Note: the PDK is modified. The flow below ran on IHP SG13G2 with a modified .lib file, in which the cells' delays, pin capacitances and power were randomly rescaled. The results are therefore not those of the original IHP SG13G2. The other PDK files (.lef, .gds, wire RC) are unchanged.

[config.mk]
export PLATFORM = ihp-sg13g2
export DESIGN_NAME = serial_port_responder
export DESIGN_NICKNAME = d
export VERILOG_FILES = /design/src/rtl/serial_port_responder.sv
export SDC_FILE = /design/constraint.sdc
export NUM_CORES = 1
export LEC_CHECK = 0
export ABC_AREA = 1
export BUFFER_PORTS_ARGS = -buffer_cell sg13g2_buf_2
export CORE_ASPECT_RATIO = 0.9
export CORE_MARGIN = 20
export CORE_UTILIZATION = 55
export DETAILED_ROUTE_END_ITERATION = 8
export LIB_FILES = /design/modified/sg13g2_stdcell_typ_1p20V_25C.lib
export PLACE_DENSITY = 0.81
export SETUP_SLACK_MARGIN = 0.05
export SKIP_CTS_REPAIR_TIMING = 1
export SLEW_MARGIN = 20
export SYNTH_ARGS = -nofsm -noshare
export SYNTH_HDL_FRONTEND = slang
export SYNTH_SLANG_ARGS = --single-unit
[constraint.sdc]
create_clock -name clk -period 2.3 [get_ports clk]
set_clock_uncertainty 0.15 [all_clocks]
set_input_delay 0 -clock clk [delete_from_list [all_inputs] [get_ports clk]]
set_output_delay 0 -clock clk [all_outputs]
set_load 0.01 [all_outputs]
[src/rtl/serial_port_responder.sv]
// UART responder: processor byte port <-> 8N1 serial line through TX/RX FIFOs. Loopback via SERIAL_LOOPBACK_EN.
// Latency: TX line falls 2 edges after a write to an idle transmitter; an RX byte appears one edge after its stop-bit midpoint.
// Backpressure: writes are dropped while serial_ready_out=0; RX bytes arriving at a full FIFO are dropped and flagged.

module serial_port_responder_fifo #(
    parameter int DEPTH = 8,
    parameter int W     = 8
) (
    input  logic         clk,
    input  logic         reset,
    input  logic         push_vld,
    input  logic [W-1:0] push_dat,
    input  logic         pop_rdy,
    output logic [W-1:0] head_dat,
    output logic         empty,
    output logic         full
);
    localparam int AW = $clog2(DEPTH);

    logic [W-1:0]  mem [DEPTH];
    logic [AW-1:0] wr_ptr, rd_ptr;
    logic [AW:0]   count;
    logic          do_push, do_pop;

    assign empty    = (count == '0);
    assign full     = (count == (AW+1)'(DEPTH));
    assign do_pop   = pop_rdy && !empty;
    // A pop on the same edge frees the slot, so a full FIFO can still accept.
    assign do_push  = push_vld && (!full || do_pop);
    assign head_dat = empty ? '0 : mem[rd_ptr];

    always_ff @(posedge clk) begin
        if (do_push) mem[wr_ptr] <= push_dat;
    end

    always_ff @(posedge clk or negedge reset) begin
        if (!reset) begin
            wr_ptr <= '0;
            rd_ptr <= '0;
            count  <= '0;
        end else begin
            if (do_push) wr_ptr <= wr_ptr + 1'b1;
            if (do_pop)  rd_ptr <= rd_ptr + 1'b1;
            case ({do_push, do_pop})
                2'b10:   count <= count + 1'b1;
                2'b01:   count <= count - 1'b1;
                default: count <= count;
            endcase
        end
    end
endmodule

module serial_port_responder #(
    parameter int CLKS_PER_BIT = 434,
    parameter int FIFO_DEPTH   = 8
) (
    input  logic       clk,
    input  logic       reset,
    input  logic [7:0] serial_data_in,
    input  logic       serial_wren_in,
    input  logic       serial_rden_in,
    output logic [7:0] serial_data_out,
    output logic       serial_valid_out,
    output logic       serial_ready_out,
    input  logic       uart_rx_in,
    output logic       uart_tx_out,
    output logic       frame_err_out,
    output logic       overrun_out
);
    localparam int CW = $clog2(CLKS_PER_BIT);
    localparam logic [CW-1:0] LAST      = CW'(CLKS_PER_BIT - 1);
    localparam logic [CW-1:0] HALF_LAST = CW'(CLKS_PER_BIT / 2 - 1);

    typedef enum logic [1:0] {S_IDLE, S_START, S_DATA, S_STOP} state_t;

    logic [7:0] tx_head;
    logic       tx_empty, tx_full, tx_pop;
    logic       rx_full, rx_empty, rx_push;

    state_t     tx_state, tx_state_nx;
    logic [CW-1:0] tx_cnt, tx_cnt_nx;
    logic [2:0] tx_bit, tx_bit_nx;
    logic [7:0] tx_shreg, tx_shreg_nx;
    logic       tx_line, tx_line_nx;

    state_t     rx_state, rx_state_nx;
    logic [CW-1:0] rx_cnt, rx_cnt_nx;
    logic [2:0] rx_bit, rx_bit_nx;
    logic [7:0] rx_shreg, rx_shreg_nx;
    logic       rx_line, set_ferr, set_ovr;
    logic       frame_err_q, overrun_q;

    assign serial_ready_out = !tx_full;
    assign serial_valid_out = !rx_empty;
    assign frame_err_out    = frame_err_q;
    assign overrun_out      = overrun_q;

    serial_port_responder_fifo #(.DEPTH(FIFO_DEPTH), .W(8)) u_tx_fifo (
        .clk(clk), .reset(reset),
        .push_vld(serial_wren_in && serial_ready_out), .push_dat(serial_data_in),
        .pop_rdy(tx_pop), .head_dat(tx_head), .empty(tx_empty), .full(tx_full)
    );

    serial_port_responder_fifo #(.DEPTH(FIFO_DEPTH), .W(8)) u_rx_fifo (
        .clk(clk), .reset(reset),
        .push_vld(rx_push), .push_dat(rx_shreg),
        .pop_rdy(serial_rden_in), .head_dat(serial_data_out), .empty(rx_empty), .full(rx_full)
    );

    // The line is registered from the current state, so it trails the FSM by one edge.
    always_comb begin
        tx_state_nx = tx_state;
        tx_cnt_nx   = tx_cnt + 1'b1;
        tx_bit_nx   = tx_bit;
        tx_shreg_nx = tx_shreg;
        tx_pop      = 1'b0;
        case (tx_state)
            S_IDLE: begin
                tx_cnt_nx = '0;
                if (!tx_empty) begin
                    tx_pop      = 1'b1;
                    tx_shreg_nx = tx_head;
                    tx_state_nx = S_START;
                end
            end
            S_START: if (tx_cnt == LAST) begin
                tx_cnt_nx   = '0;
                tx_bit_nx   = '0;
                tx_state_nx = S_DATA;
            end
            S_DATA: if (tx_cnt == LAST) begin
                tx_cnt_nx   = '0;
                tx_shreg_nx = {1'b0, tx_shreg[7:1]};
                if (tx_bit == 3'd7) tx_state_nx = S_STOP;
                else                tx_bit_nx   = tx_bit + 1'b1;
            end
            S_STOP: if (tx_cnt == LAST) begin
                tx_cnt_nx = '0;
                if (!tx_empty) begin
                    tx_pop      = 1'b1;
                    tx_shreg_nx = tx_head;
                    tx_state_nx = S_START;
                end else begin
                    tx_state_nx = S_IDLE;
                end
            end
            default: tx_state_nx = S_IDLE;
        endcase
        case (tx_state)
            S_START: tx_line_nx = 1'b0;
            S_DATA:  tx_line_nx = tx_shreg[0];
            default: tx_line_nx = 1'b1;
        endcase
    end

    always_ff @(posedge clk or negedge reset) begin
        if (!reset) begin
            tx_state <= S_IDLE;
            tx_cnt   <= '0;
            tx_bit   <= '0;
            tx_shreg <= '0;
            tx_line  <= 1'b1;
        end else begin
            tx_state <= tx_state_nx;
            tx_cnt   <= tx_cnt_nx;
            tx_bit   <= tx_bit_nx;
            tx_shreg <= tx_shreg_nx;
            tx_line  <= tx_line_nx;
        end
    end

`ifdef SERIAL_LOOPBACK_EN
    assign rx_line     = tx_line;
    assign uart_tx_out = 1'b1;
`else
    logic rx_s1, rx_s2;
    always_ff @(posedge clk or negedge reset) begin
        if (!reset) begin
            rx_s1 <= 1'b1;
            rx_s2 <= 1'b1;
        end else begin
            rx_s1 <= uart_rx_in;
            rx_s2 <= rx_s1;
        end
    end
    assign rx_line     = rx_s2;
    assign uart_tx_out = tx_line;
`endif

    always_comb begin
        rx_state_nx = rx_state;
        rx_cnt_nx   = rx_cnt + 1'b1;
        rx_bit_nx   = rx_bit;
        rx_shreg_nx = rx_shreg;
        rx_push     = 1'b0;
        set_ferr    = 1'b0;
        set_ovr     = 1'b0;
        case (rx_state)
            S_IDLE: begin
                rx_cnt_nx = '0;
                if (!rx_line) rx_state_nx = S_START;
            end
            // Half a bit in: confirm the start bit, then every full bit lands on a midpoint.
            S_START: if (rx_cnt == HALF_LAST) begin
                rx_cnt_nx = '0;
                if (rx_line) rx_state_nx = S_IDLE;
                else begin
                    rx_bit_nx   = '0;
                    rx_state_nx = S_DATA;
                end
            end
            S_DATA: if (rx_cnt == LAST) begin
                rx_cnt_nx   = '0;
                rx_shreg_nx = {rx_line, rx_shreg[7:1]};
                if (rx_bit == 3'd7) rx_state_nx = S_STOP;
                else                rx_bit_nx   = rx_bit + 1'b1;
            end
            S_STOP: if (rx_cnt == LAST) begin
                rx_cnt_nx   = '0;
                rx_state_nx = S_IDLE;
                if (!rx_line)                          set_ferr = 1'b1;
                else if (rx_full && !serial_rden_in)   set_ovr  = 1'b1;
                else                                   rx_push  = 1'b1;
            end
            default: rx_state_nx = S_IDLE;
        endcase
    end

    always_ff @(posedge clk or negedge reset) begin
        if (!reset) begin
            rx_state    <= S_IDLE;
            rx_cnt      <= '0;
            rx_bit      <= '0;
            rx_shreg    <= '0;
            frame_err_q <= 1'b0;
            overrun_q   <= 1'b0;
        end else begin
            rx_state    <= rx_state_nx;
            rx_cnt      <= rx_cnt_nx;
            rx_bit      <= rx_bit_nx;
            rx_shreg    <= rx_shreg_nx;
            if (set_ferr) frame_err_q <= 1'b1;
            if (set_ovr)  overrun_q   <= 1'b1;
        end
    end
endmodule

[ihp-sg13g2_excerpts/config.mk]
# From ihp-sg13g2/config.mk (excerpt)
# A value set with ?= is a default, which the design's own settings replace.
export DONT_USE_CELLS += \
sg13g2_lgcp_1 \
sg13g2_sighold \
sg13g2_slgcp_1 \
sg13g2_dfrbp_2
export IO_PLACER_V ?= Metal2
export IO_PLACER_H ?= Metal3
export CORE_MARGIN ?= 17.5
export PLACE_DENSITY ?= 0.65
export MIN_ROUTING_LAYER    ?= Metal2
export MAX_ROUTING_LAYER    ?= Metal5
[ihp-sg13g2_excerpts/tech.lef]
# From ihp-sg13g2/lef/sg13g2_tech.lef (excerpt)
LAYER Metal1
  TYPE ROUTING ;
  DIRECTION HORIZONTAL ;
  PITCH 0.42 ;
  WIDTH 0.16 ;
END Metal1
LAYER Metal2
  TYPE ROUTING ;
  DIRECTION VERTICAL ;
  PITCH 0.48 ;
  WIDTH 0.20 ;
END Metal2
LAYER Metal3
  TYPE ROUTING ;
  DIRECTION HORIZONTAL ;
  PITCH 0.42 ;
  WIDTH 0.20 ;
END Metal3
LAYER Metal4
  TYPE ROUTING ;
  DIRECTION VERTICAL ;
  PITCH 0.48 ;
  WIDTH 0.20 ;
END Metal4
LAYER Metal5
  TYPE ROUTING ;
  DIRECTION HORIZONTAL ;
  PITCH 0.42 ;
  WIDTH 0.20 ;
END Metal5
# From ihp-sg13g2/lef/sg13g2_stdcell.lef (excerpt)
SITE CoreSite
  CLASS CORE ;
  SIZE 0.48 BY 3.78 ;
END CoreSite
[ihp-sg13g2_excerpts/setRC.tcl]
# From ihp-sg13g2/setRC.tcl (excerpt)
# Resistance in kohm and capacitance in pF, per um of wire. Final timing uses extracted values instead.
set_layer_rc -layer Metal2 -resistance 2.53519E-03 -capacitance 1.69121E-04
set_layer_rc -layer Metal3 -resistance 1.54329E-03 -capacitance 1.82832E-04
set_layer_rc -layer Metal4 -resistance 6.31424E-04 -capacitance 1.66454E-04
set_layer_rc -layer Metal5 -resistance 6.84051E-04 -capacitance 8.57431E-05
set_wire_rc -signal -resistance 2.07259E-03 -capacitance 1.73072E-04
set_wire_rc -clock -resistance 2.48603E-03 -capacitance 1.44812E-04
[ihp-sg13g2_excerpts/modified/cells.lib]
/* modified .lib (not the original values) */
/* Excerpt of the modified library that the flow read. Cells: for some kinds of gate, the type with
   the most total area after synthesis of the first run. Some cells of the worst setup path after
   layout of the first run are included. Delay tables are given for some arcs of that path, cut to
   the rows and columns near its slews and loads. Where several tables fit an arc's edges, the
   slowest sets its delay; tables that set no delay on this path are left out. The other tables are
   samples, cut to their first index points. Everything else is left out. */
/* /design/modified/sg13g2_stdcell_typ_1p20V_25C.lib (modified) */
library (sg13g2_stdcell_typ_1p20V_25C) {
  delay_model : table_lookup;
  capacitive_load_unit (1,pf);
  leakage_power_unit : "1pW";
  time_unit : "1ns";
  voltage_unit : "1V";
  nom_voltage : 1.2;
  power_lut_template (POWER_7x7ds1) {
    variable_1 : input_transition_time;
    variable_2 : total_output_net_capacitance;
  }
  lu_table_template (TIMING_DELAY_7x7ds1) {
    variable_1 : input_net_transition;
    variable_2 : total_output_net_capacitance;
  }
  power_lut_template (passive_POWER_7x1ds1) {
    variable_1 : input_transition_time;
  }
  cell (sg13g2_a21oi_1) {
    area : 9.072;
    cell_leakage_power : 73.2653;
    pin (Y) {
      direction : "output";
      function : "!((A1*A2)+B1)";
      max_capacitance : 0.3;
      timing () {
        related_pin : "A1";
        timing_sense : negative_unate;
        timing_type : combinational;
        cell_rise (TIMING_DELAY_7x7ds1) {
          index_1 ("0.0186, 0.0966, 0.174");
          index_2 ("0.001, 0.0234");
          values ( \
            "0.0741181, 0.282351", \
            "0.114784, 0.333636", \
            "0.137044, 0.376754" \
          );
        }
      }
    }
    pin (A1) {
      direction : "input";
      capacitance : 0.00373726;
      rise_capacitance : 0.00370254;
      fall_capacitance : 0.00377198;
    }
    pin (A2) {
      direction : "input";
      capacitance : 0.00378137;
      rise_capacitance : 0.00383882;
      fall_capacitance : 0.00372392;
    }
    pin (B1) {
      direction : "input";
      capacitance : 0.00356908;
      rise_capacitance : 0.00365651;
      fall_capacitance : 0.00348166;
    }
  }
  cell (sg13g2_and2_1) {
    area : 9.072;
    cell_leakage_power : 74.3094;
    pin (X) {
      direction : "output";
      function : "(A*B)";
      max_capacitance : 0.3;
    }
    pin (A) {
      direction : "input";
      capacitance : 0.00284767;
      rise_capacitance : 0.00284969;
      fall_capacitance : 0.00284563;
    }
    pin (B) {
      direction : "input";
      capacitance : 0.00284045;
      rise_capacitance : 0.00290024;
      fall_capacitance : 0.00278067;
    }
  }
  cell (sg13g2_and3_2) {
    area : 12.7008;
    pin (X) {
      direction : "output";
      function : "(A*B*C)";
      max_capacitance : 0.6;
      timing () {
        related_pin : "C";
        timing_sense : positive_unate;
        timing_type : combinational;
        cell_fall (TIMING_DELAY_7x7ds1) {
          index_1 ("0.0186, 0.0966, 0.174");
          index_2 ("0.001, 0.0468");
          values ( \
            "0.0868869, 0.157938", \
            "0.130236, 0.202068", \
            "0.162254, 0.236097" \
          );
        }
      }
    }
    pin (A) {
      direction : "input";
      capacitance : 0.002861;
      rise_capacitance : 0.00285682;
      fall_capacitance : 0.00286517;
    }
    pin (B) {
      direction : "input";
      capacitance : 0.00282684;
      rise_capacitance : 0.00287933;
      fall_capacitance : 0.00277434;
    }
    pin (C) {
      direction : "input";
      capacitance : 0.00283118;
      rise_capacitance : 0.00289628;
      fall_capacitance : 0.00276609;
    }
  }
  cell (sg13g2_buf_1) {
    area : 7.2576;
    cell_leakage_power : 44.1268;
    pin (X) {
      direction : "output";
      function : "A";
      max_capacitance : 0.3;
      timing () {
        related_pin : "A";
        timing_sense : positive_unate;
        timing_type : combinational;
        cell_fall (TIMING_DELAY_7x7ds1) {
          index_1 ("0.0186, 0.0966, 0.174");
          index_2 ("0.001, 0.0234");
          values ( \
            "0.0579681, 0.11868", \
            "0.0940294, 0.15635", \
            "0.115963, 0.17981" \
          );
        }
      }
    }
    pin (A) {
      direction : "input";
      capacitance : 0.00285187;
      rise_capacitance : 0.00288884;
      fall_capacitance : 0.0028149;
    }
  }
  cell (sg13g2_dfrbpq_1) {
    area : 48.9888;
    cell_leakage_power : 382.887;
    pin (Q) {
      direction : "output";
      function : "IQ";
      max_capacitance : 0.3;
    }
    pin (CLK) {
      direction : "input";
      capacitance : 0.00290816;
      rise_capacitance : 0.00311782;
      fall_capacitance : 0.00266357;
      internal_power () {
        rise_power (passive_POWER_7x1ds1) {
          index_1 ("0.0186, 0.0966");
          values ( \
            "0.0142504, 0.013752" \
          );
        }
      }
    }
    pin (D) {
      direction : "input";
      capacitance : 0.0014906;
      rise_capacitance : 0.00148001;
      fall_capacitance : 0.00150121;
    }
    pin (RESET_B) {
      direction : "input";
      capacitance : 0.00534099;
      rise_capacitance : 0.00535142;
      fall_capacitance : 0.0053323;
    }
    ff (IQ,IQN) {
      clear : "RESET_B'";
      clocked_on : "CLK";
      next_state : "D";
    }
  }
  cell (sg13g2_dfrbpq_2) {
    area : 50.8032;
    pin (Q) {
      direction : "output";
      function : "IQ";
      max_capacitance : 0.6;
      timing () {
        related_pin : "CLK";
        timing_sense : non_unate;
        timing_type : rising_edge;
        cell_rise (TIMING_DELAY_7x7ds1) {
          index_1 ("0.0186, 0.0966");
          index_2 ("0.001, 0.0468");
          values ( \
            "0.262942, 0.375615", \
            "0.321894, 0.434552" \
          );
        }
      }
    }
    pin (CLK) {
      direction : "input";
      capacitance : 0.00291801;
      rise_capacitance : 0.00312802;
      fall_capacitance : 0.002673;
    }
    pin (D) {
      direction : "input";
      capacitance : 0.00149444;
      rise_capacitance : 0.001484;
      fall_capacitance : 0.0015049;
    }
    pin (RESET_B) {
      direction : "input";
      capacitance : 0.00538726;
      rise_capacitance : 0.00539813;
      fall_capacitance : 0.00537819;
    }
    ff (IQ,IQN) {
      clear : "RESET_B'";
      clocked_on : "CLK";
      next_state : "D";
    }
  }
  cell (sg13g2_inv_1) {
    area : 5.4432;
    cell_leakage_power : 24.5712;
    pin (Y) {
      direction : "output";
      function : "!(A)";
      max_capacitance : 0.3;
    }
    pin (A) {
      direction : "input";
      capacitance : 0.00252336;
      rise_capacitance : 0.0025689;
      fall_capacitance : 0.00247782;
    }
  }
  cell (sg13g2_inv_8) {
    area : 18.144;
    pin (Y) {
      direction : "output";
      function : "!(A)";
      max_capacitance : 2.4;
      timing () {
        related_pin : "A";
        timing_sense : negative_unate;
        timing_type : combinational;
        cell_fall (TIMING_DELAY_7x7ds1) {
          index_1 ("0.0966, 0.174");
          index_2 ("0.001, 0.1872, 0.312");
          values ( \
            "0.0575069, 0.218089, 0.28845", \
            "0.0716314, 0.280889, 0.363625" \
          );
        }
      }
    }
    pin (A) {
      direction : "input";
      capacitance : 0.0197566;
      rise_capacitance : 0.0201098;
      fall_capacitance : 0.0194034;
    }
  }
  cell (sg13g2_mux2_1) {
    area : 18.144;
    cell_leakage_power : 167.511;
    pin (X) {
      direction : "output";
      function : "(!S*A0)+(S*A1)";
      max_capacitance : 0.3;
      timing () {
        related_pin : "A0";
        timing_sense : positive_unate;
        timing_type : combinational;
        cell_rise (TIMING_DELAY_7x7ds1) {
          index_1 ("0.0186, 0.0966");
          index_2 ("0.001, 0.0234, 0.039");
          values ( \
            "0.0839835, 0.159055, 0.206242", \
            "0.121735, 0.19716, 0.24445" \
          );
        }
      }
      internal_power () {
        related_pin : "S";
        rise_power (POWER_7x7ds1) {
          index_1 ("0.0186, 0.0966");
          index_2 ("0.001, 0.0234, 0.039");
          values ( \
            "0.00816909, 0.00851163, 0.00853638", \
            "0.00808689, 0.00841206, 0.00846462" \
          );
        }
      }
    }
    pin (A0) {
      direction : "input";
      capacitance : 0.00261372;
      rise_capacitance : 0.00265363;
      fall_capacitance : 0.0025738;
    }
    pin (A1) {
      direction : "input";
      capacitance : 0.00271153;
      rise_capacitance : 0.00275129;
      fall_capacitance : 0.00267178;
    }
    pin (S) {
      direction : "input";
      capacitance : 0.00474729;
      rise_capacitance : 0.00479079;
      fall_capacitance : 0.00470379;
    }
  }
  cell (sg13g2_nand2_1) {
    area : 7.2576;
    cell_leakage_power : 57.6844;
    pin (Y) {
      direction : "output";
      function : "!(A*B)";
      max_capacitance : 0.3;
      timing () {
        related_pin : "A";
        timing_sense : negative_unate;
        timing_type : combinational;
        cell_rise (TIMING_DELAY_7x7ds1) {
          index_1 ("0.0186, 0.0966");
          index_2 ("0.001, 0.0234, 0.039");
          values ( \
            "0.045436, 0.173721, 0.260192", \
            "0.0874112, 0.259026, 0.348582" \
          );
        }
      }
    }
    pin (A) {
      direction : "input";
      capacitance : 0.0031168;
      rise_capacitance : 0.00316185;
      fall_capacitance : 0.00307176;
    }
    pin (B) {
      direction : "input";
      capacitance : 0.00321637;
      rise_capacitance : 0.00334371;
      fall_capacitance : 0.00308902;
    }
  }
  cell (sg13g2_nor2_1) {
    area : 7.2576;
    cell_leakage_power : 48.0956;
    pin (Y) {
      direction : "output";
      function : "!(A+B)";
      max_capacitance : 0.3;
    }
    pin (A) {
      direction : "input";
      capacitance : 0.00349678;
      rise_capacitance : 0.00346401;
      fall_capacitance : 0.00352956;
    }
    pin (B) {
      direction : "input";
      capacitance : 0.00335692;
      rise_capacitance : 0.00344169;
      fall_capacitance : 0.00327214;
    }
  }
  cell (sg13g2_nor2_2) {
    area : 10.8864;
    pin (Y) {
      direction : "output";
      function : "!(A+B)";
      max_capacitance : 0.3;
      timing () {
        related_pin : "B";
        timing_sense : negative_unate;
        timing_type : combinational;
        cell_rise (TIMING_DELAY_7x7ds1) {
          index_1 ("0.0186, 0.0966, 0.174");
          index_2 ("0.001, 0.0234");
          values ( \
            "0.0571521, 0.182744", \
            "0.0949162, 0.245165", \
            "0.114349, 0.297368" \
          );
        }
      }
    }
    pin (A) {
      direction : "input";
      capacitance : 0.00667382;
      rise_capacitance : 0.00662124;
      fall_capacitance : 0.0067264;
    }
    pin (B) {
      direction : "input";
      capacitance : 0.00644497;
      rise_capacitance : 0.00661379;
      fall_capacitance : 0.00627614;
    }
  }
  cell (sg13g2_o21ai_1) {
    area : 9.072;
    cell_leakage_power : 86.1152;
    pin (Y) {
      direction : "output";
      function : "!((A1+A2)*B1)";
      max_capacitance : 0.3;
      timing () {
        related_pin : "B1";
        timing_sense : negative_unate;
        timing_type : combinational;
        when : "(!A1 * A2)";
        cell_fall (TIMING_DELAY_7x7ds1) {
          index_1 ("0.0186, 0.0966, 0.174");
          index_2 ("0.001, 0.0234, 0.039");
          values ( \
            "0.0552638, 0.227012, 0.34333", \
            "0.0928868, 0.298478, 0.416546", \
            "0.112865, 0.359571, 0.485648" \
          );
        }
      }
      internal_power () {
        related_pin : "B1";
        rise_power (POWER_7x7ds1) {
          index_1 ("0.0186, 0.0966, 0.174");
          index_2 ("0.001, 0.0234, 0.039");
          values ( \
            "0.00117378, 0.00152972, 0.00152444", \
            "0.00106748, 0.00136613, 0.00139314", \
            "0.00117025, 0.00126587, 0.00136038" \
          );
        }
      }
    }
    pin (A1) {
      direction : "input";
      capacitance : 0.0034727;
      rise_capacitance : 0.00356811;
      fall_capacitance : 0.00337729;
    }
    pin (A2) {
      direction : "input";
      capacitance : 0.00344082;
      rise_capacitance : 0.00363337;
      fall_capacitance : 0.00324827;
    }
    pin (B1) {
      direction : "input";
      capacitance : 0.00330592;
      rise_capacitance : 0.00339861;
      fall_capacitance : 0.00321323;
    }
  }
  cell (sg13g2_or2_1) {
    area : 9.072;
    cell_leakage_power : 42.5112;
    pin (X) {
      direction : "output";
      function : "(A+B)";
      max_capacitance : 0.3;
      timing () {
        related_pin : "A";
        timing_sense : positive_unate;
        timing_type : combinational;
        cell_rise (TIMING_DELAY_7x7ds1) {
          index_1 ("0.0186, 0.0966");
          index_2 ("0.001, 0.0234");
          values ( \
            "0.0800407, 0.173724", \
            "0.132813, 0.22724" \
          );
        }
      }
    }
    pin (A) {
      direction : "input";
      capacitance : 0.00283906;
      rise_capacitance : 0.00282819;
      fall_capacitance : 0.00284992;
    }
    pin (B) {
      direction : "input";
      capacitance : 0.00264169;
      rise_capacitance : 0.0027013;
      fall_capacitance : 0.00258206;
    }
  }
  cell (sg13g2_tiehi) {
    area : 7.2576;
    cell_leakage_power : 23.2264;
    pin (L_HI) {
      direction : "output";
      function : "1";
    }
  }
  cell (sg13g2_xnor2_1) {
    area : 14.5152;
    cell_leakage_power : 105.174;
    pin (Y) {
      direction : "output";
      function : "!(A^B)";
      max_capacitance : 0.3;
      timing () {
        related_pin : "A";
        timing_sense : non_unate;
        timing_type : combinational;
        cell_rise (TIMING_DELAY_7x7ds1) {
          index_1 ("0.0186, 0.0966, 0.174");
          index_2 ("0.001, 0.0234");
          values ( \
            "0.0630995, 0.216241", \
            "0.0950478, 0.253556", \
            "0.114895, 0.285786" \
          );
        }
      }
    }
    pin (A) {
      direction : "input";
      capacitance : 0.00494718;
      rise_capacitance : 0.00497638;
      fall_capacitance : 0.00491797;
    }
    pin (B) {
      direction : "input";
      capacitance : 0.00447771;
      rise_capacitance : 0.00449646;
      fall_capacitance : 0.00445897;
    }
  }
}
The following results are with the modified .lib, not the original.
; Cells and area after synthesis of the first run, for the excerpt's cell types
[synth_cells_by_type]
columns = cell, n, area_um2
row1 = dfrbpq_1, 197, 9650.8
row2 = o21ai_1, 153, 1388.0
row3 = mux2_1, 65, 1179.4
row4 = nand2_1, 115, 834.6
row5 = inv_1, 83, 451.8
row6 = nor2_1, 59, 428.2
row7 = a21oi_1, 45, 408.2
row8 = xnor2_1, 21, 304.8
row9 = buf_1, 39, 283.0
row10 = and2_1, 26, 235.9
row11 = nor2_2, 8, 87.1
row12 = inv_8, 3, 54.4
row13 = or2_1, 2, 18.1
row14 = and3_2, 1, 12.7
row15 = tiehi, 1, 7.3
row16 = types not in the excerpt (21), 140, 1572.5
row17 = all cells, 958, 16916.9

; Worst setup path after layout of the first run, arc by arc
; With extracted wires. A load is pins plus wire; the timer also models wire resistance, so a delay can differ from the table's value at that load.
[layout_launch]
kind = reg2reg
launch_clock_arrival_ns = 0.4491
[layout_arcs]
columns = cell, arc, edge_in_out, wire_delay_in_ns, in_slew_ns, load_pF, cell_delay_ns
row1 = dfrbpq_2, CLK -> Q, rise -> rise, 0.0000, 0.0307, 0.0258, 0.3328
row2 = inv_8, A -> Y, rise -> fall, 0.0004, 0.1001, 0.0231, 0.0774
row3 = and3_2, C -> X, fall -> fall, 0.0002, 0.0512, 0.0180, 0.1314
row4 = and2_1, A -> X, fall -> fall, 0.0001, 0.0461, 0.0153, 0.1105
row5 = nand2b_2, A_N -> Y, fall -> fall, 0.0002, 0.0604, 0.0236, 0.3119
row6 = nor2_2, B -> Y, fall -> rise, 0.0004, 0.1713, 0.0175, 0.2478
row7 = nand3_1, A -> Y, rise -> fall, 0.0001, 0.2112, 0.0080, 0.2915
row8 = buf_2, A -> X, fall -> fall, 0.0002, 0.2295, 0.0486, 0.2213
row9 = buf_1, A -> X, fall -> fall, 0.0012, 0.0951, 0.0119, 0.1236
row10 = nand2_1, A -> Y, fall -> rise, 0.0001, 0.0515, 0.0076, 0.1063
row11 = o21ai_1, B1 -> Y, rise -> fall, 0.0001, 0.1002, 0.0037, 0.1186
[layout_path_end]
arrival_ns = 2.5253
t_required_ns = 2.3453
slack_ns = -0.1800

The following results are with the modified .lib, not the original.
==> flow_summary.toml, run 1 <==
[floorplanning]
die_area_um2 = 46410
core.rowCount = 43
die_w_um = 224.9
num_tap_cells = 0
die_h_um = 206.4
start_util_pct = 56.47
ios = 26
coreArea_um2 = 29960

[sta]
drv_fanout = 1
max-slew-margin-rel_pct = 80.57
tightest_slew_ns = 0.4872
final.period_utilization_pct = 107.8
hold_viol = 0
fin_crit_ns = 2.480
timing.final.ws_setup_ns = -0.1800
drv_slew = 0
rsz0062_at_grt = "true"
fmax_mhz = 403.2
setup_violations = 32

[final_layout]
layout-drive-gt1-share_pct = 23.63
syn_to_final_growth_pct = 27.76
most-common-layout-cells = "dfrbpq_1 (187), o21ai_1 (153), tiehi (128)"
layout_commonest_cell = "dfrbpq_1"
final_nets = 1308
layoutNonFillerInstCount = 1299
n_antenna_cell = 0
fillerInstances = 1195

[detailed_routing]
wl_metal4_mm = 1.873
via_per_inst = 5.974
num_vias = 7760
wl_metal2_mm = 17.47
wl_mm = 32.24
dr.pass1.iters = 6
wl_metal3_mm = 12.82
drtIter0Drc = 417
ant_nets = 0
routedWlPerCell_um = 24.82
drc = 0

[cts]
clkLatencyLatePin_ns = 0.45
path_clk_slew_ns = 0.03
clockBufferDepth = 3
cts_tree = "done"
cts_max_level = 5
clock_sinks = 197
clockRootBuffer = "buf_8"
cts_buffers = 49

[power_and_ir_drop]
p_leak_nw = 336.0
power.switching_mw = 2.717
combPwrFrac_pct = 16.9
powerDensity_nw_per_um2 = 618.4
seqPwrFrac_pct = 56.7
swShare_pct = 20.33
clkPwrFrac_pct = 26.4
peakVddDrop_uv = 16360
p_int_mw = 10.65

[placement]
post-dp-hpwl_mm = 20.85
placedCellCount = 1167
gp_congestion = 0.4737
numPortBuffers = 25
place_ws_ns = -0.3198

[logic_synthesis]
synth_seq_cells = 197
synth_area_leaders = "dfrbpq_1 (57%), o21ai_1 (8.2%), mux2_1 (7.0%), nand2_1 (4.9%), inv_1 (2.7%)"
synth.top_cell.area_share_pct = 57.05
synth_top_area_cell = "dfrbpq_1"
netlist_area_um2 = 16920
syn_inst = 958
ys_types = 36
avgSynthCellArea_um2 = 17.66
yosys_warnings = 1
seq_area_frac_synth_pct = 57.05

[critical_path]
cp-start-kind = "register"
cp-end-kind = "register"
r2r_slack_ns = -0.18
rr_worst_depth = 10
rr_endpoint = "u_rx_fifo.mem[6][4]$_DFFE_PP_"
worstSetupPathType = "reg -> reg"
rr_startpoint = "u_rx_fifo.count[1]$_DFFE_PN0P_"
required_ns = 2.35
worstPathMaxFanout = 5
cp.arrival_ns = 2.53

[worst_hold_path]
hp-class = "in -> reg"
hold_path_startpoint = "serial_data_in[5]"
hold_depth = 3
whs_endpoint = "u_tx_fifo.mem[3][5]$_DFFE_PP_"

[grt]
grt_max_degree = 17
grt_pass1_vias = 7194
grt-ovfl-total = 0
antenna_found_initial = 0
grt_pass1_wl_mm = 45.36
groute.usage.overall_pct = 8.259

[outcome]
violations = "max-fanout violations, negative setup slack"
status = "finished, violations left"

[job]
drv_cap = 0
==> area by class of cell <==
class | count | area, um2 | share of cell area (%)
clock inverters | 1 | 5.443 | 0.02518
flip-flops and latches | 197 | 9669 | 44.74
repair buffers | 214 | 2283 | 10.56
clock buffers | 54 | 1542 | 7.136
inverters | 95 | 627.8 | 2.905
multi-input cells | 610 | 6557 | 30.34
tie cells | 128 | 929.0 | 4.298
==> Yosys cell counts <==
master and count:
a21o_1 2, a21oi_1 45, a221oi_1 13, a22oi_1 15, and2_1 26, and2_2 1
and3_1 15, and3_2 1, buf_1 39, buf_2 10, buf_4 2, buf_8 4
dfrbpq_1 197, inv_1 83, inv_2 6, inv_4 3, inv_8 3, mux2_1 65
mux2_2 2, nand2_1 115, nand2_2 12, nand2b_1 3, nand3_1 9, nand4_1 4
nor2_1 59, nor2_2 8, nor2b_1 8, nor2b_2 1, nor3_1 22, nor3_2 1
nor4_1 6, o21ai_1 153, or2_1 2, tiehi 1, xnor2_1 21, xor2_1 1
==> registers in the layout, summed over array words and instances (netlist names), 2 cells and up <==
name,count
u_rx_fifo.mem,64
u_tx_fifo.mem,64
rx_cnt,9
tx_cnt,9
rx_shreg,8
tx_shreg,8
u_rx_fifo.count,4
u_tx_fifo.count,4
rx_bit,3
tx_bit,3
u_rx_fifo.rd_ptr,3
u_rx_fifo.wr_ptr,3
u_tx_fifo.rd_ptr,3
u_tx_fifo.wr_ptr,3
rx_state,2
tx_state,2
==> through the flow <==
stage	TNS (ns)	power, mW	util, %	hold WS (ns)	cell area [um2]
6_report	-2.219	13.37	72.14	0.1245	21610
5_1_grt	-9.115	13.77	72.14	0.09796	21610
4_1_cts	-10.86	12.95	66.78	-0.4678	20010
3_5_place_dp	-8.787	9.436	61.61	0.01285	18460
3_3_place_gp	-3.434	9.354	61.61	0.01196	18460
2_1_floorplan	-0.1017	8.816	-	-0.06181	17880
==> worst max-delay path, cell delays in order, from the launching register on <==
cell      delay [ns]
dfrbpq_2        0.33
inv_8           0.08
and3_2          0.13
and2_1          0.11
nand2b_2        0.31
nor2_2          0.25
nand3_1         0.29
buf_2           0.22
buf_1           0.12
nand2_1         0.11
o21ai_1         0.12
==> power groups by stage <==
stage	clock network (mW)	registers (mW)	logic (mW)
6_report	3.52	7.58	2.26
2_1_floorplan	0	7.51	1.31
3_3_place_gp	0	7.58	1.77
4_1_cts	3.54	7.55	1.86
3_5_place_dp	0	7.61	1.83
5_1_grt	3.68	7.62	2.47
==> worst max-delay path by stage <==
| stage | start | to | slack (ns) | depth (start not counted) |
|---|---|---|---|---|
| final | u_rx_fifo.count[1]$_DFFE_PN0P_ | u_rx_fifo.mem[6][4]$_DFFE_PP_ | -0.18 | 10 |
| after floorplan | u_rx_fifo.count[1]$_DFFE_PN0P_ | u_rx_fifo.count[3]$_DFFE_PN0P_ | -0.09 | 11 |
| after CTS | rx_state[1]$_DFFE_PN0P_ | u_rx_fifo.mem[7][2]$_DFFE_PP_ | -0.31 | 9 |
| after global placement | rx_cnt[2]$_DFF_PN0_ | u_rx_fifo.mem[5][4]$_DFFE_PP_ | -0.14 | 10 |
| after global routing | u_rx_fifo.count[1]$_DFFE_PN0P_ | u_rx_fifo.mem[6][4]$_DFFE_PP_ | -0.25 | 10 |
| after detailed placement | rx_state[1]$_DFFE_PN0P_ | u_rx_fifo.mem[7][2]$_DFFE_PP_ | -0.32 | 9 |
==> layer usage <==
metal / global-route usage [%] / part of all wire, % / vias to the layer above
Metal2: 20.95 / 54 / 3519
Metal4: 0.1054 / 5.8 / 9
Metal1: - / - / 3913
Metal5: 0 / 0.23 / -
Metal3: 12.95 / 40 / 319
==> cell families after synthesis <==
logic type                synth area share [%]
and+or+nand+nor                          14.59
AOI/OAI and AO/OA                        12.85
DFF                                      57.05
buffers and inverters                    6.382
muxes                                    7.207
xor gates and xnor gates                 1.888
other                                  0.04290
(Power assumes the default switching activity.)
==> run 2: changes to the inputs <==
--- a/config.mk
+++ b/config.mk
@@ -8,7 +8,6 @@
 export ABC_AREA = 1
 export BUFFER_PORTS_ARGS = -buffer_cell sg13g2_buf_2
 export CORE_ASPECT_RATIO = 0.9
-export CORE_MARGIN = 20
 export CORE_UTILIZATION = 55
 export DETAILED_ROUTE_END_ITERATION = 8
 export LIB_FILES = /design/modified/sg13g2_stdcell_typ_1p20V_25C.lib
The following results are with the modified .lib, not the original.
==> run 2 against run 1 <==
The flow still finishes with violations (max-fanout violations, negative setup slack). Global-route usage up 0.47 points. Register-to-register slack better by 0.04 ns. Cell area up 0.44%. First-iteration DRC count down 0.48%. Via count about the same. Clock power about the same. Cell count up 0.31%. Non-clock buffer count up 2. Combinational power down 2%. Critical endpoint is now serial_ready_out. Largest power group unchanged.
==> flow_summary.toml, run 2 (synthesis gave the netlist of run 1 again) <==
[cts]
cts_tree = "done"
cts_max_level = 5
clkLatencyLatePin_ns = 0.46
path_clk_slew_ns = 0.03
clockBufferDepth = 3
clockRootBuffer = "buf_8"
clock_sinks = 197
cts_buffers = 49

[critical_path]
crit_slowest_cell = "dfrbpq_2"
worstSetupPathType = "reg -> out"
worstPathMaxFanout = 3
cp-start-kind = "register"
rr_worst_depth = 12
cp.arrival_ns = 2.33
required_ns = 2.15
cp_common_cell = "buf_1"
path_cells = "nor2_2 > and2_2 > nand2_2 > buf_1 > buf_1 > buf_1 > buf_1 > buf_1 > buf_1 > buf_1 > buf_1 > buf_1 > buf_1 > buf_1 > buf_1 > buf_2"
crit_path_max_incr_delay_ns = 0.31
cp-end-kind = "output pin"
r2r_slack_ns = -0.14

[detailed_routing]
drc = 0
via_per_inst = 5.955
drtIter0Drc = 415
ant_nets = 0
num_vias = 7759
routedWlPerCell_um = 24.54
wl_mm = 31.97
dr.pass1.iters = 5

[sta]
tightest_slew_ns = 0.4924
rsz0062_at_grt = "true"
whs_ns = 0.1133
fin_crit_ns = 2.480
setup_violations = 56
timing.final.ws_setup_ns = -0.1805
drv_slew = 0
fmax_mhz = 403.1
drv_fanout = 1
max-slew-margin-rel_pct = 80.36
hold_viol = 0
final.period_utilization_pct = 107.8
setup_tns_ns = -2.797

[worst_hold_path]
hp-class = "in -> reg"
hold_depth = 3

[final_layout]
multi_input_area_um2 = 6568
final_nets = 1310
most-common-layout-cells = "dfrbpq_1 (182), o21ai_1 (153), tiehi (128)"
fillerInstances = 1140
regArea_um2 = 9678
syn_to_final_growth_pct = 28.31
layout-drive-gt1-share_pct = 23.33
design_area_um2 = 21710
layout_commonest_cell = "dfrbpq_1"
n_antenna_cell = 0
final_core_util_pct = 72.46
reg.largest.list = "u_rx_fifo.mem (64), u_tx_fifo.mem (64)"
layoutNonFillerInstCount = 1303

[grt]
grt-ovfl-total = 0
grt_pass1_wl_mm = 45.54
antenna_found_initial = 0
grt_max_degree = 17
grt_pass1_vias = 7298
groute.usage.overall_pct = 8.725

[placement]
gp_congestion = 0.4618
post-dp-hpwl_mm = 20.50
placedCellCount = 1163
numPortBuffers = 25
place_ws_ns = -0.2048
dpl_cell_area_um2 = 18450

[floorplanning]
die_h_um = 201.4
die_area_um2 = 44280
num_tap_cells = 0
coreArea_um2 = 29960
core.rowCount = 43
start_util_pct = 56.47
die_w_um = 219.9
ios = 26

[outcome]
status = "finished, violations left"
violations = "max-fanout violations, negative setup slack"

[job]
drv_cap = 0

[power_and_ir_drop]
power_mw = 13.34
peakVddDrop_uv = 10150
p_leak_nw = 338.4
powerDensity_nw_per_um2 = 614.5
==> run 2: cell types whose count changed in the layout (fill, tap and decap cells not counted), moves of 5 or more <==
cell	change
buf_1	+13
buf_2	-12
nand2_1	-11
nand2_2	+11
dfrbpq_1	-5
dfrbpq_2	+5
inv_1	+5
inv_2	-5
==> run 2: routing by layer <==
layer	global-route usage, %	part of all wire, %	vias to the layer above	wire length (um)
Metal1	-	-	3918	-
Metal2	22.04	55	3555	17570
Metal5	0	0	-	0
Metal3	13.60	40	286	12780
Metal4	0.2641	5.1	0	1619
==> run 2: critical path: cells and delay by family (launching register included) <==
kind,cells,cell delay [ns]
buf+inv,13,1.14
simple gates,3,0.43
flops,1,0.31
==> run 2: worst paths after layout <==
kind	startpoint	endpoint
min	serial_data_in[2]	u_tx_fifo.mem[3][2]$_DFFE_PP_
min reg2reg	rx_s1$_DFF_PN1_	rx_line$_DFF_PN1_
max	u_tx_fifo.count[1]$_DFFE_PN0P_	serial_ready_out
max reg2reg	rx_cnt[1]$_DFF_PN0_	u_rx_fifo.mem[7][2]$_DFFE_PP_
min in group asynchronous	reset	tx_state[1]$_DFFE_PN0P_
max in group asynchronous	reset	frame_err_out$_DFFE_PN0P_
==> run 2: cell type report <==
| type | instances | area share, % |
|---|---|---|
| Clock buffer | 54 | 7.096 |
| Sequential cell | 197 | 44.58 |
| Inverter | 95 | 2.900 |
| Tie cell | 128 | 4.280 |
| Timing Repair Buffer | 216 | 10.81 |
| Multi-Input combinational cell | 610 | 30.26 |
| Clock inverter | 3 | 0.07523 |
==> run 2: report_power, final <==
group | total [mW] | internal (mW) | switching, mW
registers | 7.57 | 7.28 | 0.291
clock network | 3.54 | 2.38 | 1.17
logic | 2.22 | 0.989 | 1.23
==> run 3: changes to the inputs <==
--- a/config.mk
+++ b/config.mk
@@ -7,8 +7,11 @@
 export LEC_CHECK = 0
 export ABC_AREA = 1
 export BUFFER_PORTS_ARGS = -buffer_cell sg13g2_buf_2
+export CELL_PAD_IN_SITES_DETAIL_PLACEMENT = 2
+export CELL_PAD_IN_SITES_GLOBAL_PLACEMENT = 2
 export CORE_ASPECT_RATIO = 0.9
-export CORE_UTILIZATION = 55
+export CORE_MARGIN = 24
+export CORE_UTILIZATION = 39
 export DETAILED_ROUTE_END_ITERATION = 8
 export LIB_FILES = /design/modified/sg13g2_stdcell_typ_1p20V_25C.lib
 export PLACE_DENSITY = 0.81
==> constraint.sdc (replaced) <==
create_clock -name clk -period 2.3 [get_ports clk]
set_clock_uncertainty 0.15 [all_clocks]
set_input_delay 0.115 -clock clk [delete_from_list [all_inputs] [get_ports clk]]
set_output_delay 0.115 -clock clk [all_outputs]
set_load 0.01 [all_outputs]
The following results are with the modified .lib, not the original.
==> run 3 against run 2 <==
The flow still finishes with violations (max-fanout violations, negative setup slack). Cell area is 0.53% higher. Fmax is 3.4% lower. Total power is 2.3% higher. Clock-buffer cell count stayed put. Clock power is 2% higher. Largest cell class unchanged. Register-to-register slack worse by 0.13 ns. Largest power group unchanged. Cell count is 1.1% higher. Sequential share of layout area is 0.23 points lower. Global-route usage is 1.6 points lower. Routed wire length is 33% higher. Sequential power hardly changed. Worst setup slack worse by 0.088 ns.
==> flow_summary.toml, run 3 (synthesis gave the netlist of run 1 again) <==
[final_layout]
layoutNonFillerInstCount = 1317
most-common-layout-cells = "dfrbpq_1 (182), o21ai_1 (153), tiehi (128)"
syn_to_final_growth_pct = 28.99
reg.largest.list = "u_rx_fifo.mem (64), u_tx_fifo.mem (64)"
regArea_um2 = 9678
multi_input_area_um2 = 6594
final_core_util_pct = 51.60
n_antenna_cell = 0
layout-drive-gt1-share_pct = 24.15
fillerInstances = 2531
final_nets = 1324
layout_commonest_cell = "dfrbpq_1"

[power_and_ir_drop]
powerDensity_nw_per_um2 = 625.6
p_leak_nw = 618.9
peakVddDrop_uv = 13290

[detailed_routing]
ant_nets = 0
wl_metal3_mm = 16.22
via_per_inst = 6.006
drc = 0
dr.pass1.iters = 4
num_vias = 7910
wl_metal4_mm = 1.267
drtIter0Drc = 421
wl_mm = 42.60
wl_metal2_mm = 25.12
routedWlPerCell_um = 32.35

[floorplanning]
core.rowCount = 51
die_h_um = 245.6
coreArea_um2 = 42290
die_w_um = 267.5
start_util_pct = 40.01
ios = 26
die_area_um2 = 65700
num_tap_cells = 0

[grt]
grt_pass1_wl_mm = 55.50
groute.usage.overall_pct = 7.102
grt_max_degree = 17
grt-ovfl-total = 0
antenna_found_initial = 0
grt_pass1_vias = 7974

[critical_path]
rr_worst_depth = 9
r2r_slack_ns = -0.27
cp-end-kind = "register"
crit_slowest_cell = "dfrbpq_1"
cp-start-kind = "register"
worstSetupPathType = "reg -> reg"
cp.arrival_ns = 2.59
rr_endpoint = "u_rx_fifo.mem[4][7]$_DFFE_PP_"
crit_path_max_incr_delay_ns = 0.35
worstPathMaxFanout = 5
required_ns = 2.32
path_cells = "and2_1 > and3_1 > and3_1 > nand2b_2 > nor2_2 > nand3_1 > buf_4 > buf_2 > o21ai_1"
cp_common_cell = "and3_1"
rr_startpoint = "rx_cnt[5]$_DFF_PN0_"

[cts]
path_clk_slew_ns = 0.04
cts_buffers = 49
cts_tree = "done"
clock_sinks = 197
cts_max_level = 5
clockBufferDepth = 3
clkLatencyLatePin_ns = 0.46
clockRootBuffer = "buf_8"

[worst_hold_path]
hold_path_startpoint = "serial_wren_in"
hp-class = "in -> reg"
hold_depth = 5
whs_endpoint = "u_tx_fifo.wr_ptr[0]$_DFFE_PN0P_"

[placement]
numPortBuffers = 25
post-dp-hpwl_mm = 25.57
place_ws_ns = -0.3091
placedCellCount = 1178
gp_congestion = 0.4630

[sta]
whs_ns = 0.02707
tightest_slew_ns = 0.4618
setup_violations = 83
final.period_utilization_pct = 111.7
drv_fanout = 1
drv_slew = 0
hold_viol = 0
max-slew-margin-rel_pct = 81.58
setup_tns_ns = -8.194
timing.final.ws_setup_ns = -0.2683
fmax_mhz = 389.4
fin_crit_ns = 2.568
rsz0062_at_grt = "true"

[outcome]
violations = "max-fanout violations, negative setup slack"
status = "finished, violations left"

[job]
drv_cap = 0
-- run 3: cell count changes in the layout (fill, tap and decap cells not counted), moves of 6 or more --
cell     change
buf_8        +7
nand2_2      -6
buf_2        +9
buf_1        +7
nand2_1      +6
-- run 3: layout make-up --
class | count | area share [%]
Clock inverter | 3 | 0.07483
Multi-Input combinational cell | 610 | 30.22
Tie cell | 128 | 4.257
Inverter | 95 | 2.985
Timing Repair Buffer | 230 | 11.05
Sequential cell | 197 | 44.35
Clock buffer | 54 | 7.067
-- run 3: worst max-delay path, delay by kind of cell, from the launching register on --
kind | cells | cell delay (ns)
AOI/OAI and AO/OA | 1 | 0.23
and+or+nand+nor | 6 | 1.23
DFF | 1 | 0.35
buffers and inverters | 2 | 0.32
-- run 3: metrics by stage --
stage	total power [mW]	instance area (um2)
2_1_floorplan	8.816	17880
3_3_place_gp	9.493	18570
3_5_place_dp	9.577	18570
4_1_cts	13.16	20130
5_1_grt	14.15	21820
6_report	13.65	21820
-- run 3: layer usage --
layer	up-vias	track usage [%]	part of all wire [%]
Metal3	150	11.13	38
Metal1	3946	-	-
Metal2	3814	17.97	59
Metal4	0	0	3.0
Metal5	-	0	0
-- run 3: worst max-delay path by stage --
stage | start | to | slack, ns | cells after the start
6_report | rx_cnt[5]$_DFF_PN0_ | u_rx_fifo.mem[4][7]$_DFFE_PP_ | -0.27 | 9
5_1_grt | rx_cnt[6]$_DFF_PN0_ | u_rx_fifo.mem[7][0]$_DFFE_PP_ | -0.44 | 10
4_1_cts | u_rx_fifo.rd_ptr[1]$_DFFE_PN0P_ | serial_data_out[5] | -0.49 | 8
3_5_place_dp | rx_cnt[2]$_DFF_PN0_ | u_rx_fifo.mem[0][3]$_DFFE_PP_ | -0.31 | 9
3_3_place_gp | rx_cnt[2]$_DFF_PN0_ | u_rx_fifo.mem[0][3]$_DFFE_PP_ | -0.18 | 9
2_1_floorplan | u_rx_fifo.count[1]$_DFFE_PN0P_ | u_rx_fifo.count[3]$_DFFE_PN0P_ | -0.09 | 11
-- run 3: power by group --
part / internal [mW] / switching [mW]
registers: 7.28 / 0.305
logic: 1.05 / 1.41
clock network: 2.39 / 1.22
total: 10.7 / 2.93
